==> src/rtl/ahb_ram_bridge.sv <==
// ahb_ram_bridge: AHB-Lite slave front end driving a byte-lane RAM with lane re-alignment, RAW wait state and ERROR response
module ahb_ram_bridge #(
  parameter int RAM_AW = 10
) (
  input  logic              clk,
  input  logic              rst,
  input  logic              hsel,
  input  logic [31:0]       haddr,
  input  logic [1:0]        htrans,
  input  logic              hwrite,
  input  logic [2:0]        hsize,
  input  logic [31:0]       hwdata,
  input  logic              hready,
  output logic              hreadyout,
  output logic              hresp,
  output logic [31:0]       hrdata,
  output logic [1:0]        ram_size,
  output logic              ram_we,
  output logic [RAM_AW-1:0] ram_addr,
  output logic [31:0]       ram_wdata,
  input  logic [31:0]       ram_rdata
);
  typedef enum logic [2:0] {IDLE, WR, RD, RD_WAIT, ERR1, ERR2} state_t;
  state_t state_q, state_d;
  logic [RAM_AW-1:0] addr_q, addr_d;
  logic [1:0] size_q, size_d;
  logic acc, illegal, use_q;
  logic [31:0] lanes;
  logic unused;
  assign unused = ^{haddr[31:RAM_AW], htrans[0]};
  assign acc = hsel & htrans[1] & hready;
  assign illegal = (hsize > 3'd2) | (hsize == 3'd1 & haddr[0]) | (hsize == 3'd2 & haddr[1:0] != 2'b00);
  always_comb begin
    addr_d = acc ? haddr[RAM_AW-1:0] : addr_q;
    size_d = acc ? hsize[1:0] : size_q;
    state_d = state_q == RD_WAIT ? RD :
              state_q == ERR1    ? ERR2 :
              !acc               ? IDLE :
              illegal            ? ERR1 :
              hwrite             ? WR :
              state_q == WR      ? RD_WAIT : RD;
  end
  always_ff @(posedge clk or negedge rst) begin
    if (!rst) begin
      state_q <= IDLE;
      addr_q  <= '0;
      size_q  <= '0;
    end else begin
      state_q <= state_d;
      addr_q  <= addr_d;
      size_q  <= size_d;
    end
  end
  // outside WR/RD_WAIT the RAM sees the live address phase, so reads need no wait state
  always_comb begin
    use_q     = state_q == WR || state_q == RD_WAIT;
    ram_we    = state_q == WR;
    ram_addr  = use_q ? addr_q : haddr[RAM_AW-1:0];
    ram_size  = use_q ? size_q : (hsize[1:0] == 2'b11 ? 2'b10 : hsize[1:0]);
    ram_wdata = hwdata;
    hreadyout = !(state_q == RD_WAIT || state_q == ERR1);
    hresp     = state_q == ERR1 || state_q == ERR2;
    lanes     = size_q == 2'b00 ? ram_rdata << {addr_q[1:0], 3'b000} :
                size_q == 2'b01 ? ram_rdata << {addr_q[1], 4'b0000} : ram_rdata;
    hrdata    = state_q == RD ? lanes : '0;
  end
endmodule

==> config.mk <==
export PLATFORM = asap7
export DESIGN_NAME = ahb_ram_bridge
export DESIGN_NICKNAME = d
export VERILOG_FILES = /design/src/rtl/ahb_ram_bridge.sv
export SDC_FILE = /design/constraint.sdc
export NUM_CORES = 1
export LEC_CHECK = 0
export BUFFER_PORTS_ARGS = -buffer_cell BUFx4_ASAP7_75t_R
export CAP_MARGIN = 30
export CORE_MARGIN = 1
export CORE_UTILIZATION = 47
export CORNER = WC
export DETAILED_ROUTE_END_ITERATION = 8
export GPL_ROUTABILITY_DRIVEN = 1
export PLACE_DENSITY = 0.89
export SLEW_MARGIN = 20
export SYNTH_ARGS = -nofsm -noshare
export SYNTH_HDL_FRONTEND = slang
export SYNTH_SLANG_ARGS = --single-unit
==> constraint.sdc <==
# times in ps, capacitances in fF
create_clock -name clk -period 860 [get_ports clk]
set_input_delay 86 -clock clk [delete_from_list [all_inputs] [get_ports clk]]
set_output_delay 86 -clock clk [all_outputs]
set_load 2 [all_outputs]
==> asap7_excerpts/config.mk <==
# Excerpt of asap7/config.mk
# A value set with ?= is a default, which the design's own settings replace.
export DONT_USE_CELLS          = *x1p*_ASAP7* *xp*_ASAP7*
export DONT_USE_CELLS          += SDF* ICG*
export IO_PLACER_H             ?= M4
export IO_PLACER_V             ?= M5
export MIN_ROUTING_LAYER       ?= M2
export MIN_CLK_ROUTING_LAYER   ?= M4
export MAX_ROUTING_LAYER       ?= M7
==> asap7_excerpts/tech.lef <==
# Excerpt of asap7/lef/asap7_tech_1x_201209.lef
LAYER M1
  TYPE ROUTING ;
  DIRECTION VERTICAL ;
  PITCH 0.036 ;
  WIDTH 0.018 ;
END M1
LAYER M2
  TYPE ROUTING ;
  DIRECTION HORIZONTAL ;
  WIDTH 0.018 ;
  PITCH 0.045 0.036 ;
END M2
LAYER M3
  TYPE ROUTING ;
  DIRECTION VERTICAL ;
  PITCH 0.036 ;
  WIDTH 0.018 ;
END M3
LAYER M4
  TYPE ROUTING ;
  DIRECTION HORIZONTAL ;
  PITCH 0.048 ;
  WIDTH 0.024 ;
END M4
LAYER M5
  TYPE ROUTING ;
  DIRECTION VERTICAL ;
  PITCH 0.048 ;
  WIDTH 0.024 ;
END M5
LAYER M6
  TYPE ROUTING ;
  DIRECTION HORIZONTAL ;
  PITCH 0.064 ;
  WIDTH 0.032 ;
END M6
LAYER M7
  TYPE ROUTING ;
  DIRECTION VERTICAL ;
  PITCH 0.064 ;
  WIDTH 0.032 ;
  TYPE ROUTING ;
  DIRECTION VERTICAL ;
END M7
# Excerpt of asap7/lef/asap7sc7p5t_28_R_1x_220121a.lef
SITE asap7sc7p5t
  CLASS CORE ;
  SIZE 0.054 BY 0.270 ;
END asap7sc7p5t
==> asap7_excerpts/setRC.tcl <==
# Excerpt of asap7/setRC.tcl
# kohm/um and fF/um, for estimates until the routed wires are extracted.
set_layer_rc -layer M2 -resistance 4.62311E-02 -capacitance 1.84542E-01
set_layer_rc -layer M3 -resistance 3.63251E-02 -capacitance 1.53955E-01
set_layer_rc -layer M4 -resistance 2.03083E-02 -capacitance 1.89434E-01
set_layer_rc -layer M5 -resistance 1.93005E-02 -capacitance 1.71593E-01
set_layer_rc -layer M6 -resistance 1.18619E-02 -capacitance 1.76146E-01
set_layer_rc -layer M7 -resistance 1.25311E-02 -capacitance 1.47030E-01
set_wire_rc -signal -resistance 3.23151E-02 -capacitance 1.73323E-01
set_wire_rc -clock -resistance 5.13971E-02 -capacitance 1.44549E-01
==> asap7_excerpts/cells.lib <==
/* Excerpt of the cell library that the flow read, with its values unchanged. Cells: for some kinds
   of gate, the type with the most instances after synthesis of run 1. Some cells of the worst setup
   path after synthesis of run 1 are included. Some of that path's arcs have their delay table, in
   full. All files have the units and conditions of the first. Other cells, attributes and tables
   are omitted. */
/* asap7/lib/NLDM/asap7sc7p5t_AO_RVT_SS_nldm_211120.lib.gz */
library (asap7sc7p5t_AO_RVT_SS_nldm_211120) {
  delay_model : table_lookup;
  capacitive_load_unit (1,ff);
  leakage_power_unit : "1pW";
  time_unit : "1ps";
  voltage_unit : "1V";
  input_threshold_pct_fall : 50;
  input_threshold_pct_rise : 50;
  nom_temperature : 100;
  nom_voltage : 0.63;
  output_threshold_pct_fall : 50;
  output_threshold_pct_rise : 50;
  slew_lower_threshold_pct_fall : 10;
  slew_lower_threshold_pct_rise : 10;
  slew_upper_threshold_pct_fall : 90;
  slew_upper_threshold_pct_rise : 90;
  operating_conditions (PVT_0P63V_100C) {
    process : 1;
    temperature : 100;
    voltage : 0.63;
  }
  cell (AO21x1_ASAP7_75t_R) {
    area : 0.08748;
    leakage_power () {
      value : 1595.57;
    }
    pin (Y) {
      direction : output;
      function : "(A1 * A2) + (B)";
    }
    pin (A1) {
      direction : input;
      capacitance : 0.514506;
    }
    pin (A2) {
      direction : input;
      capacitance : 0.528252;
    }
    pin (B) {
      direction : input;
      capacitance : 0.529141;
    }
  }
}
/* asap7/lib/NLDM/asap7sc7p5t_INVBUF_RVT_SS_nldm_220122.lib.gz */
library (asap7sc7p5t_INVBUF_RVT_SS_nldm_211120) {
  cell (BUFx2_ASAP7_75t_R) {
    area : 0.0729;
    leakage_power () {
      value : 1885.9;
    }
    pin (Y) {
      direction : output;
      function : "A";
    }
    pin (A) {
      direction : input;
      capacitance : 0.5065;
    }
  }
}
/* asap7/lib/NLDM/asap7sc7p5t_OA_RVT_SS_nldm_211120.lib.gz */
library (asap7sc7p5t_OA_RVT_SS_nldm_211120) {
  cell (OA211x2_ASAP7_75t_R) {
    area : 0.11664;
    leakage_power () {
      value : 2244.72;
    }
    pin (Y) {
      direction : output;
      function : "(A1 * B * C) + (A2 * B * C)";
    }
    pin (A1) {
      direction : input;
      capacitance : 0.452518;
    }
    pin (A2) {
      direction : input;
      capacitance : 0.481403;
    }
    pin (B) {
      direction : input;
      capacitance : 0.364942;
    }
    pin (C) {
      direction : input;
      capacitance : 0.375156;
    }
  }
}
/* asap7/lib/NLDM/asap7sc7p5t_SEQ_RVT_SS_nldm_220123.lib */
library (asap7sc7p5t_SEQ_RVT_SS_nldm_220123) {
  lu_table_template (delay_template_7x7) {
    variable_1 : input_net_transition;
    variable_2 : total_output_net_capacitance;
  }
  cell (DFFASRHQNx1_ASAP7_75t_R) {
    area : 0.37908;
    pin (QN) {
      direction : output;
      function : "IQN";
      timing () {
        related_pin : "CLK";
        timing_sense : non_unate;
        timing_type : rising_edge;
        cell_fall (delay_template_7x7) {
          index_1 ("5, 10, 20, 40, 80, 160, 320");
          index_2 ("0.72, 1.44, 2.88, 5.76, 11.52, 23.04, 46.08");
          values ( \
            "80.3453, 89.6984, 103.894, 124.444, 157.11, 215.258, 327.35", \
            "82.1774, 91.5516, 105.75, 126.286, 158.988, 217.08, 329.112", \
            "85.879, 95.2297, 109.433, 129.978, 162.66, 220.817, 332.963", \
            "92.7843, 102.134, 116.347, 136.878, 169.595, 227.733, 339.94", \
            "103.8, 113.186, 127.4, 147.952, 180.674, 238.76, 350.848", \
            "119.48, 128.851, 143.06, 163.615, 196.357, 254.443, 366.515", \
            "141.763, 151.05, 165.217, 185.76, 218.484, 276.574, 388.898" \
          );
        }
      }
    }
    pin (CLK) {
      direction : input;
      capacitance : 0.433982;
    }
    pin (D) {
      direction : input;
      capacitance : 0.527811;
    }
    pin (RESETN) {
      direction : input;
      capacitance : 0.704025;
    }
    pin (SETN) {
      direction : input;
      capacitance : 1.02641;
    }
    ff (IQN,IQNN) {
      clear : "!SETN";
      clocked_on : "CLK";
      next_state : "!D";
      preset : "!RESETN";
    }
  }
}
/* asap7/lib/NLDM/asap7sc7p5t_SIMPLE_RVT_SS_nldm_211120.lib.gz */
library (asap7sc7p5t_SIMPLE_RVT_SS_nldm_211120) {
  lu_table_template (delay_template_7x7_x1) {
    variable_1 : input_net_transition;
    variable_2 : total_output_net_capacitance;
  }
  cell (AND2x2_ASAP7_75t_R) {
    area : 0.08748;
    leakage_power () {
      value : 2258.46;
    }
    pin (Y) {
      direction : output;
      function : "(A * B)";
      timing () {
        related_pin : "A";
        timing_sense : positive_unate;
        timing_type : combinational;
        cell_fall (delay_template_7x7_x1) {
          index_1 ("5, 10, 20, 40, 80, 160, 320");
          index_2 ("1.44, 2.88, 5.76, 11.52, 23.04, 46.08, 92.16");
          values ( \
            "29.7527, 34.4868, 42.5076, 57.0719, 85.2622, 141.189, 252.828", \
            "31.3607, 36.1011, 44.1189, 58.6922, 86.8876, 142.822, 254.451", \
            "34.9035, 39.6551, 47.6741, 62.2518, 90.4581, 146.419, 258.05", \
            "42.3114, 47.0452, 55.0957, 69.66, 97.8873, 153.835, 265.47", \
            "54.4402, 59.4088, 67.629, 82.23, 110.448, 166.352, 277.993", \
            "70.7507, 76.2048, 84.874, 99.809, 128.063, 183.918, 295.538", \
            "92.7815, 98.9218, 108.398, 123.932, 152.463, 208.434, 320.044" \
          );
        }
      }
    }
    pin (A) {
      direction : input;
      capacitance : 0.447496;
    }
    pin (B) {
      direction : input;
      capacitance : 0.490388;
    }
  }
  cell (NOR2x1_ASAP7_75t_R) {
    area : 0.08748;
    leakage_power () {
      value : 1352.53;
    }
    pin (Y) {
      direction : output;
      function : "(!A * !B)";
    }
    pin (A) {
      direction : input;
      capacitance : 0.940205;
    }
    pin (B) {
      direction : input;
      capacitance : 0.955654;
    }
  }
}
* Word level (Yosys, flattened, before mapping) *
Index checks and enable logic that the tools add are counted.

storage, ports and cells
  bits in registers = 15

operators by class
  equality and inequality tests = 9
  magnitude comparators = 1
  shift operators = 2
  reduce and logical (&&, ||, !) cells = 6
  bitwise logic cells = 6
  mux-type cells = 12

operators with widths
  operator                                             number
  2-to-1 mux 32 bit                                    3
  << shifter 32 x 5 -> 32 bit                          2
  2-to-1 mux 3 bit                                     4
  2-to-1 mux 10 bit                                    1
  equality test 3 x 2 -> 1 bit, second input constant  3
  equality test 3 x 1 -> 1 bit, second input constant  2
  equality test 3 bit, second input constant           2
  2-to-1 mux 2 bit                                     3
  AND 1 bit                                            4
  > comparator 3 x 2 -> 1 bit, second input constant   1
  logical OR 1 bit                                     3
  equality test 2 x 1 -> 1 bit, second input constant  1
  equality test 2 bit, second input constant           1
  logical NOT 2 bit                                    1
  bitwise OR 1 bit                                     2
  nonzero test 2 bit                                   1
  logical NOT 1 bit                                    1
  2-to-1 mux 1 bit                                     1

* Longest topological paths before layout *
Gate-level depths: netlist of run 1.

  depth after elaboration = 8
  depth in mapped cells = 6

* Worst setup path before layout of run 1 *
Ideal clock, no wire load.

  kind = flip-flop to output port
  start point = reg addr_q[0]
  end point = out hrdata[20]
  buffers on the path = 2
  required time = 774.0 ps
  arrival time = 363.2 ps
  slack = 410.8 ps
  cell stages (with the launch flop) = 7
  cells stage by stage = DFFASRHQNx1 BUFx3 AND2x2 AO21x1 AO221x1 OA211x2 BUFx2

on the way
  word-level cells in the longest chain between the ends = 3

RTL lines
  element                      RTL line  source
  start, declared              25        logic [RAM_AW-1:0] addr_q, addr_d;
  start signal, assigned       50        addr_q <= addr_d;
  << shifter 32 x 5 -> 32 bit  63        lanes = size_q == 2'b00 ? ram_rdata << {addr_q[1:0], 3'b000} :
  2-to-1 mux 32 bit            63
  2-to-1 mux 32 bit            65        hrdata = state_q == RD ? lanes : '0;
  end, declared                16        output logic [31:0] hrdata,

Every way passes these cells.

* Worst setup path in the final report of run 1 *
  start point = reg addr_q[1]
  end point = out hrdata[30]

on the way
  word-level cells in the longest chain between the ends = 4
  elaborated cells between the ends (all ways) = 5
  those cells by class = shift: 2; mux: 3

RTL lines
  element                      RTL line  source
  << shifter 32 x 5 -> 32 bit  64        size_q == 2'b01 ? ram_rdata << {addr_q[1], 4'b0000} : ram_rdata;
  2-to-1 mux 32 bit            64
  2-to-1 mux 32 bit (*)        63
  2-to-1 mux 32 bit (*)        65

Every way passes the cells marked *; elsewhere a longest branch is shown, timed or not.

* Cells and area after synthesis of run 1, for the excerpt's cell types *
instances and area
  cell                           number  area of all instances (um^2)
  BUFx2                          55      4.010
  AO21x1                         49      4.287
  AND2x2                         32      2.799
  OA211x2                        25      2.916
  NOR2x1                         16      1.400
  DFFASRHQNx1                    15      5.686
  types not in the excerpt (23)  99      10.556
  total                          291     31.653

* Worst setup path after synthesis of run 1, arc by arc *
Ideal clock, no wire load.

start of the path
  kind = flip-flop to output port
  clock arrival at the launching flip-flop = 0.0 ps

arc by arc
  cell         arc        edge in and out  input transition (ps)  fanout  load (fF)  cell delay (ps)
  DFFASRHQNx1  CLK to QN  rise to fall     0.0                    9       4.88       116.4
  BUFx3        A to Y     fall to fall     78.8                   10      4.48       54.3
  AND2x2       A to Y     fall to fall     24.9                   1       0.53       33.7
  AO21x1       B to Y     fall to fall     11.2                   1       0.48       31.3
  AO221x1      B1 to Y    fall to fall     13.7                   1       0.36       40.6
  OA211x2      B to Y     fall to fall     15.9                   1       0.51       52.2
  BUFx2        A to Y     fall to fall     19.7                   1       2.00       34.7

at the end point
  arrival time = 363.1 ps
  required time = 774.0 ps
  slack = 410.9 ps

==> results by group, run 1 <==
Worst setup path
  – Critical path class: register to output pin
  – CP Capture Type: output pin
  – CP arrival: 612 ps
  – Slowest-stage cell, CP: DFFASRHQNx1
  – CP peak stage delay: 188 ps
  – Crit-path cells: INVx1, OA21x2, OA22x2, OA211x2, BUFx4
  – Worst Path Required: 774 ps
  – Critical path startpoint category: register
  – CP delay by family, top: compound AO/OA/AOI/OAI gates
  – CP max FO: 21
  – Buf+Inv Stages, Crit Path: 2

Timing
  – Final setup vio count: 0
  – Final Max Tran Viols: 0
  – F_max: 1430 MHz
  – Worst slew pin tran: 226 ps
  – Period utilization: 81.2%
  – Slew margin rel.: 29.4%
  – Skew final: 0.119 ps
  – RSZ-0062 raised after global routing: no
  – Setup TNS Final: 0 ps
  – Post-layout min period: 698 ps
  – Final Hold Viols: 0
  – Final hold slack: 18.5 ps

Routing
  – DRT iter0 DRCs: 68
  – Vias/cell: 7.15
  – DRT Pass-1 Iters: 5
  – Final antenna-violating net count: 0
  – Final wirelength: 792 um
  – DR WL/cell: 1.95 um
  – DRC viols: 0
  – Via count: 2911

Floorplanning
  – Placement Rows: 30
  – Die Height: 10.2 um
  – Io pins: 185
  – Total die area: 104 sq um
  – Core area: 66.0 sq um
  – Die Wd: 10.2 um
  – Initial Util: 47.9%

GRT
  – Gr ovfl total: 0
  – Total GRT Usage: 8.98%
  – M2 usage: 19.2%
  – Global-route M4 utilization: 4.77%
  – First-pass GRT wire length: 1230 um
  – Grt peak-use layer: M2
  – Grt M3 use: 17.2%
  – Pin count of the biggest net entering global routing: 33
  – Vias in the first global route: 2689

Power
  – Leak: 0.580 uW
  – Switching part of the total: 40.0%
  – Share of total power in combinational logic: 67.5%
  – Peak VDD IR: 0.000877 V
  – Net Sw Power: 43.5 uW
  – Power share of the clock group: 11.1%
  – Power Density: 2720 nW/um^2
  – Int Power: 64.6 uW
  – Seq pwr share: 21.4%

Yosys
  – Count leader, synth: BUFx2
  – Top cell type's share of synthesized area: 18.0%
  – Cells after synthesis: 291
  – Mapped cell area: 31.7 sq um
  – Yosys warnings: 1
  – Most used DFF post-synth: DFFASRHQNx1
  – Seq/Total Area, Yosys: 18.0%
  – Synth async-reset ratio: 100%
  – Yosys reg bits: 15
  – Post-Syn Area per Cell: 0.109 sq um
  – Synth unique cells: 29
  – Post-synth top cells: 55 x BUFx2, 49 x AO21x1, 32 x AND2x2, 25 x OA211x2, 16 x NOR2x1
  – Largest area contributor in the netlist: DFFASRHQNx1
  – Top cells by area, synth: DFFASRHQNx1 18%, AO21x1 14%, BUFx2 13%, OA211x2 9.2%, AND2x2 8.8%

Clocking
  – Num CTS Buffers: 3
  – # hold bufs at CTS: 0
  – Clock buffer depth: 2
  – Htree depth: 1
  – Clock tree from TritonCTS: built
  – Clock transition time at the flip-flop clock pins of the worst setup and hold paths: 46 ps
  – Root Buffer Master: BUFx2
  – Clk sink count: 15
  – Gates resized, CTS repair: 0
  – Clk Latency, worst-skew pair: 64 ps
  – Setup repair bufs after CTS: 0

Final layout
  – Filler cells: 364
  – Fin cells: 407
  – NumNets Final: 454
  – Share of cells above drive strength 1: 59.1%
  – ANT cells: 0
  – Area growth syn-to-layout: 26.2%
  – Final Instance Area: 39.9 sq um

Min path
  – HP Class: primary input to asynchronous set/reset pin

Place
  – Routability cong.: 0.558
  – Cells after DPL: 401
  – DP HPWL: 589 um
  – PortBufs: 97
  – Post-placement cell area: 39.2 sq um

Job
  – Max Cap Viol: 0

Run status
  – Status: finished, final reports clean
[layer usage]
layer  wire [um]  share of wire, %
M7             0                 0
M6             2              0.25
M5            39               4.9
M4           135                17
M3           356                45
M2           258                33
[cell type report]
type | instances | area [sq um] | share of cell area [%]
multi-input combinational | 200 | 20.2 | 50.7
timing repair buffer | 105 | 10.8 | 27.0
sequential | 15 | 5.69 | 14.2
tap | 60 | 1.75 | 4.38
tie | 15 | 0.656 | 1.64
clock buffer | 4 | 0.423 | 1.06
inverter | 8 | 0.394 | 0.986
[registers in the layout, summed over array words and instances (netlist names)]
name / flops
addr_q: 10
size_q: 2
state_q: 3
[final timing paths]
path	slack, ps	depth (start not counted)	startpoint	to
worst max register to register	487	4	addr_q[0]	addr_q[0]
worst min register to register	116	2	addr_q[3]	addr_q[3]
worst max-delay path	162	5	addr_q[1]	hrdata[30]
min in group clk	56	2	haddr[8]	addr_q[8]
max in group asynchronous	815	1	rst	state_q[0]
worst min-delay path	18	1	rst	addr_q[2]
[worst register-to-register path: cells and delay by family, from the launching register on]
family	cells	stage delay, ps
AOI/OAI and AO/OA	1	59
buffers and inverters	3	159
DFF	1	135
[through the flow]
| step | util, % | power (uW) | worst slack [ps] |
|---|---|---|---|
| floorplan | - | 76.6 | 411 |
| global placement | 58.6 | 92.9 | 251 |
| detailed placement | 59.4 | 94.4 | 247 |
| CTS | 60.1 | 106 | 165 |
| global route | 60.5 | 113 | 138 |
| finish | 60.5 | 109 | 162 |
[placed cells by master, fill, tap and decap left out, types with 2 or more instances in the layout]
| cell type | count |
|---|---|
| DFFASRHQNx1 | 15 |
| OR2x2 | 11 |
| TIEHIx1 | 15 |
| BUFx4f | 3 |
| BUFx3 | 2 |
| AND2x2 | 32 |
| AO22x1 | 8 |
| BUFx6f | 2 |
| BUFx2 | 4 |
| OA21x2 | 14 |
| BUFx4 | 97 |
| OA22x2 | 9 |
| AND3x1 | 15 |
| INVx1 | 6 |
| AO221x1 | 8 |
| NOR2x1 | 16 |
| NAND2x1 | 3 |
| OA211x2 | 25 |
| AO21x1 | 49 |
[logic make-up (layout without fill, tap and decap cells)]
family	count (synthesis)	after routing	share of synthesized area, %
AOI/OAI and AO/OA	116	116	40.2
and+or+nand+nor	84	84	23.8
buffers and inverters	75	117	18.0
DFF	15	15	18.0
other	1	15	0.138
[power groups by stage]
stage	combinational, uW	sequential (uW)	clock (uW)
floorplan	55.4	21.2	0
global placement	68.6	24.3	0
detailed placement	70.8	23.6	0
CTS	71.2	23.2	12.0
global route	76.5	23.6	12.7
finish	73.4	23.2	12.1
No activity file was read; power rests on OpenSTA's default activity.
==> inputs of run 2 (changes only) <==
- ABC_AREA: unset -> 1
- CORE_UTILIZATION: 47 -> 48
- PLACE_DENSITY: 0.89 -> 0.84
- clock period: 860 -> 720 ps (I/O delays scaled with it)
==> results by group, run 2 <==
Floorplanning
  – Io pins: 185 (unchanged)
  – Core area: 89.8 sq um (+36%)
  – Die Wd: 11.6 um (+13%)
  – Total die area: 134 sq um (+28%)
  – Die Height: 11.6 um (+13%)
  – Placement Rows: 35 (+17%)
  – Initial Util: 48.9% (+0.97 points)

Routing
  – Via count: 3601 (+24%)
  – WL M2: 343 um (+33%)
  – DRT iter0 DRCs: 75 (+10%)
  – Vias/cell: 6.62 (-7.4%)
  – DR top layer: M6
  – DRT Pass-1 Iters: 3 (-2)
  – DR WL/cell: 1.83 um (-5.7%)
  – DRC viols: 0 (unchanged)
  – Final wirelength: 998 um (+26%)
  – M4 routed WL: 110 um (-19%)
  – M3 WL: 460 um (+29%)
  – Final antenna-violating net count: 0 (unchanged)

Timing
  – Post-layout min period: 622 ps
  – RSZ-0062 raised after global routing: no
  – F_max: 1610 MHz
  – Final setup vio count: 0 (unchanged)
  – Setup TNS Final: 0 ps (unchanged)
  – Final Hold Viols: 0 (unchanged)
  – Skew final: 6.84 ps (+6.72 ps)
  – Period utilization: 86.3%
  – Final Max Tran Viols: 0 (unchanged)
  – Final hold slack: 5.48 ps (-13.0 ps)
  – Worst slew pin tran: 203 ps (-22.9 ps)
  – Slew margin rel.: 36.5% (+7.2 points)
  – Setup slack after layout: 98.4 ps (-63.6 ps)

Yosys
  – Cells after synthesis: 406 (+40%)
  – Most used DFF post-synth: DFFASRHQNx1
  – Mapped cell area: 43.9 sq um (+39%)
  – Seq/Total Area, Yosys: 12.9% (-5.0 points)
  – Top cells by area, synth: AOI21x1 13%, DFFASRHQNx1 13%, NAND2x1 11%, NOR2x1 10%, OAI21x1 9.3%
  – Largest area contributor in the netlist: AOI21x1
  – Synth unique cells: 27 (-6.9%)
  – Top cell type's share of synthesized area: 13.3% (-4.7 points)
  – Post-synth top cells: 57 x NAND2x1, 52 x NOR2x1, 50 x AOI21x1, 45 x BUFx2, 36 x INVx1
  – Post-Syn Area per Cell: 0.108 sq um (-0.56%)
  – Yosys reg bits: 15 (unchanged)
  – Synth async-reset ratio: 100% (unchanged)
  – Yosys warnings: 1 (unchanged)
  – Count leader, synth: NAND2x1

Place
  – DP HPWL: 801 um (+36%)
  – Pre-CTS setup slack: 124 ps (-123 ps)
  – PortBufs: 97 (unchanged)
  – Routability cong.: 0.560 (+0.38%)

GRT
  – Pin count of the biggest net entering global routing: 41 (+24%)
  – Vias in the first global route: 3519 (+31%)
  – Gr ovfl total: 0 (unchanged)
  – Total GRT Usage: 8.92% (-0.061 points)
  – First-pass GRT wire length: 1610 um (+31%)

Final layout
  – Top reg by flops: addr_q
  – Commonest non-fill, non-tap cell in the layout: BUFx4
  – Util after Layout: 59.5% (-1.0 points)
  – Area growth syn-to-layout: 21.6%
  – Multi-input gate area: 31.3 sq um (+55%)
  – Share of cells above drive strength 1: 31.0% (-28 points)
  – ANT cells: 0 (unchanged)
  – Biggest registers after layout: addr_q x10, state_q x3, size_q x2
  – Filler cells: 466 (+28%)
  – NumNets Final: 581 (+28%)
  – Flip-flop and latch area: 5.69 sq um (unchanged)
  – Commonest cells after routing, fill and taps aside: 97 x BUFx4, 57 x NAND2x1, 52 x NOR2x1
  – Largest register FFs: 10 (unchanged)

Power
  – Seq pwr share: 16.7% (-4.7 points)
  – Switching part of the total: 50.4% (+10 points)
  – Peak VDD IR: 0.00102 V (+16%)
  – Int Power: 73.4 uW (+14%)
  – Power Density: 2790 nW/um^2 (+2.6%)
  – Power share of the clock group: 9.5% (-1.6 points)
  – Share of total power in combinational logic: 73.7% (+6.2 points)
  – Leak: 0.624 uW (+7.7%)
  – Net Sw Power: 75.3 uW (+73%)

Worst setup path
  – FF-to-FF path depth: 4 (unchanged)
  – Crit-path cells: INVx2, BUFx2, NOR2x2, NAND2x1, AOI21x1, BUFx4
  – CP Capture Type: output pin
  – CP peak stage delay: 104 ps (-84 ps)
  – Slowest-stage cell, CP: DFFASRHQNx1
  – CP delay by family, top: buffers and inverters
  – CP max FO: 16 (-24%)
  – Reg2Reg Setup Slack: 357 ps (-130 ps)
  – Worst Path Required: 648 ps (-126 ps)
  – RR Endpoint: state_q[1]
  – Critical path startpoint category: register
  – CP arrival: 550 ps (-62 ps)
  – Critical path class: register to output pin
  – Buf+Inv Stages, Crit Path: 3 (+1)
  – FF-to-FF Start: state_q[2]

Clocking
  – Root Buffer Master: BUFx2
  – # hold bufs at CTS: 0 (unchanged)
  – Clock tree from TritonCTS: built
  – Clock transition time at the flip-flop clock pins of the worst setup and hold paths: 46 ps (about the same)
  – Gates resized, CTS repair: 0 (unchanged)
  – Clk sink count: 15 (unchanged)
  – Clock buffer depth: 2 (unchanged)
  – Setup repair bufs after CTS: 0 (unchanged)
  – Htree depth: 1 (unchanged)
  – Clk Latency, worst-skew pair: 65 ps (about the same)
  – Num CTS Buffers: 3 (unchanged)

Run status
  – Status: finished, final reports clean

Min path
  – HP Class: primary input to asynchronous set/reset pin

Job
  – Max Cap Viol: 0 (unchanged)
run 2: kinds of logic after synthesis:
| kind of cell | after synthesis | share of synthesized area, % |
|---|---|---|
| other | 1 | 0.0996 |
| DFF | 15 | 12.9 |
| and+or+nand+nor | 161 | 38.5 |
| AOI/OAI and AO/OA | 127 | 32.8 |
| buffers and inverters | 102 | 15.6 |
run 2: power groups by stage:
stage          logic, uW  clock network, uW  registers, uW
2_1_floorplan       88.4                  0           24.3
3_3_place_gp         108                  0           25.2
3_5_place_dp         109                  0           25.4
4_1_cts              109               14.5           25.0
5_1_grt              115               14.9           25.3
6_report             110               14.2           25.0
run 2: how the worst max path moves through the flow:
stage                     from  slack, ps  depth (start not counted)          to
finish               addr_q[1]         98                          6   hrdata[9]
CTS                 state_q[1]         42                          5   hrdata[9]
floorplan           state_q[1]        316                          6  hrdata[10]
global placement    state_q[1]        136                          5  hrdata[31]
detailed placement  state_q[1]        124                          5   hrdata[9]
global route         addr_q[1]         77                          6   hrdata[9]
run 2: layout make-up:
type	instances	share of cell area, %
timing repair buffer	107	20.8
clock buffer	4	0.792
tie	15	1.23
tap	70	3.82
sequential	15	10.6
multi-input combinational	288	58.7
inverter	45	4.01
run 2: per-layer routing:
| layer | GRT usage [%] | vias up |
|---|---|---|
| M2 | 19.3 | 1867 |
| M6 | 0.141 | 0 |
| M1 | - | 1398 |
| M7 | 0 | - |
| M4 | 3.21 | 113 |
| M5 | 4.16 | 8 |
| M3 | 17.1 | 215 |
run 2: through the flow:
step           instances  area, sq um  power [uW]
6_report             544         53.4         149
5_1_grt              544         53.4         155
4_1_cts              540         52.6         148
3_5_place_dp         536         52.2         134
3_3_place_gp         536         52.2         133
2_1_floorplan        420         44.5         113
==> inputs of run 3 (changes only) <==
- REMOVE_ABC_BUFFERS: unset -> 1
==> results by group, run 3 (synthesis results as in run 2) <==
Clocking
  – Num CTS Buffers: 3 (unchanged)
  – # hold bufs at CTS: 0 (unchanged)
  – Gates resized, CTS repair: 0 (unchanged)
  – Clock buffer depth: 2 (unchanged)
  – Root Buffer Master: BUFx2
  – Setup repair bufs after CTS: 0 (unchanged)
  – Clock tree from TritonCTS: built
  – Htree depth: 1 (unchanged)
  – Clk Latency, worst-skew pair: 62 ps (-2 ps)
  – Clock transition time at the flip-flop clock pins of the worst setup and hold paths: 45 ps (about the same)
  – Clk sink count: 15 (unchanged)

Place
  – Pre-CTS setup slack: 168 ps (+43.1 ps)
  – Cells after DPL: 536 (unchanged)
  – PortBufs: 97 (unchanged)
  – Routability cong.: 0.548 (-2.1%)
  – DP HPWL: 902 um (+13%)

Power
  – Leak: 0.616 uW (-1.4%)
  – Peak VDD IR: 0.00103 V (+1.5%)
  – Power Density: 2820 nW/um^2 (+0.75%)

Worst setup path
  – Critical path startpoint category: register
  – CP Capture Type: output pin
  – RR Endpoint: state_q[1]
  – FF-to-FF Start: state_q[2]
  – CP arrival: 560 ps (+10 ps)
  – FF-to-FF path depth: 4 (unchanged)
  – Reg2Reg Setup Slack: 365 ps (+9 ps)
  – CP max FO: 16 (unchanged)
  – Worst Path Required: 648 ps (about the same)
  – Critical path endpoint: hrdata[22]
  – Critical path class: register to output pin
  – Crit. Startpoint: size_q[1]

Timing
  – Period utilization: 87.7% (+1.4 points)
  – RSZ-0062 raised after global routing: no
  – Final Max Tran Viols: 0 (unchanged)
  – F_max: 1580 MHz (-1.6%)
  – Final Hold Viols: 0 (unchanged)
  – Slew margin rel.: 25.9% (-11 points)
  – Worst slew pin tran: 237 ps (+34.1 ps)
  – Skew final: 0.307 ps (-6.53 ps)
  – Setup TNS Final: 0 ps (unchanged)
  – Final setup vio count: 0 (unchanged)
  – Post-layout min period: 632 ps (+10.1 ps)
  – Setup slack after layout: 88.3 ps (-10.1 ps)

Routing
  – DRC viols: 0 (unchanged)
  – Final wirelength: 1120 um (+13%)
  – Final antenna-violating net count: 0 (unchanged)
  – Vias/cell: 6.77 (+2.2%)
  – DRT Pass-1 Iters: 3 (unchanged)
  – DRT iter0 DRCs: 40 (-47%)
  – Via count: 3667 (+1.8%)
  – DR WL/cell: 2.07 um (+13%)

Floorplanning
  – Die Wd: 11.6 um (unchanged)
  – Io pins: 185 (unchanged)
  – Die Height: 11.6 um (unchanged)
  – Core area: 89.8 sq um (unchanged)
  – Placement Rows: 35 (unchanged)
  – Initial Util: 48.9% (unchanged)
  – Total die area: 134 sq um (unchanged)

Final layout
  – Fin cells: 542 (-0.37%)
  – Share of cells above drive strength 1: 30.7% (-0.29 points)
  – Area growth syn-to-layout: 20.9%
  – Biggest registers after layout: addr_q x10, state_q x3, size_q x2
  – Largest register FFs: 10 (unchanged)
  – Commonest non-fill, non-tap cell in the layout: BUFx4
  – Commonest cells after routing, fill and taps aside: 97 x BUFx4, 57 x NAND2x1, 52 x NOR2x1
  – Flip-flop and latch area: 5.69 sq um (unchanged)
  – Multi-input gate area: 31.3 sq um (unchanged)
  – ANT cells: 0 (unchanged)
  – Top reg by flops: addr_q
  – Filler cells: 502 (+7.7%)
  – NumNets Final: 579 (-0.34%)

Run status
  – Status: finished, final reports clean

GRT
  – First-pass GRT wire length: 1770 um (+10%)
  – Vias in the first global route: 3631 (+3.2%)
  – Gr ovfl total: 0 (unchanged)
  – Total GRT Usage: 10.1% (+1.2 points)
  – Pin count of the biggest net entering global routing: 41 (unchanged)

Job
  – Max Cap Viol: 0 (unchanged)

Min path
  – HP Class: primary input to asynchronous set/reset pin
-- run 3: worst min-delay path by stage --
stage	startpoint	endpoint	cells after the start
final	rst	addr_q[2]	1
after global routing	rst	addr_q[2]	1
after CTS	rst	addr_q[8]	1
after detailed placement	rst	addr_q[9]	1
after global placement	rst	addr_q[8]	1
after floorplan	rst	addr_q[0]	0
-- run 3: critical path, stage by stage, from the launching register on --
cell and delay, ps:
DFFASRHQNx1 145, INVx4 27, NOR2x2 45, NAND2x2 69, BUFx5 87, NAND2x2 23, AOI21x1 28, NOR2x2 24
BUFx4 44
-- run 3: cell type report --
class                           instances  share of cell area, %
Multi-Input combinational cell        288                   59.0
Clock buffer                            4                  0.796
Tap cell                               70                   3.84
Sequential cell                        15                   10.7
Inverter                               45                   4.04
Timing Repair Buffer                  105                   20.4
Tie cell                               15                   1.24
-- run 3: stage by stage --
step | hold slack (ps) | util (%) | total power, uW | area [sq um]
finish | 5.39 | 59.1 | 150 | 53.1
global route | 2.39 | 59.1 | 156 | 53.1
CTS | 4.75 | 58.7 | 149 | 52.7
detailed placement | 84.5 | 58.2 | 135 | 52.3
global placement | 84.2 | 58.2 | 133 | 52.3
floorplan | 43.8 | - | 106 | 39.8
-- run 3: report_power, final --
group	internal [uW]	switching [uW]	leakage [uW]
Sequential	20.7	4.17	0.0340
Combinational	44.6	65.2	0.575
Clock	7.88	6.27	0.00707
-- run 3: layer usage --
layer,up-vias,routed length (um),global-route usage (%)
M4,87,181,6.24
M7,-,1,0
M6,10,48,4.41
M2,1883,372,20.6
M3,245,465,18.3
M5,48,54,1.91
M1,1394,-,-
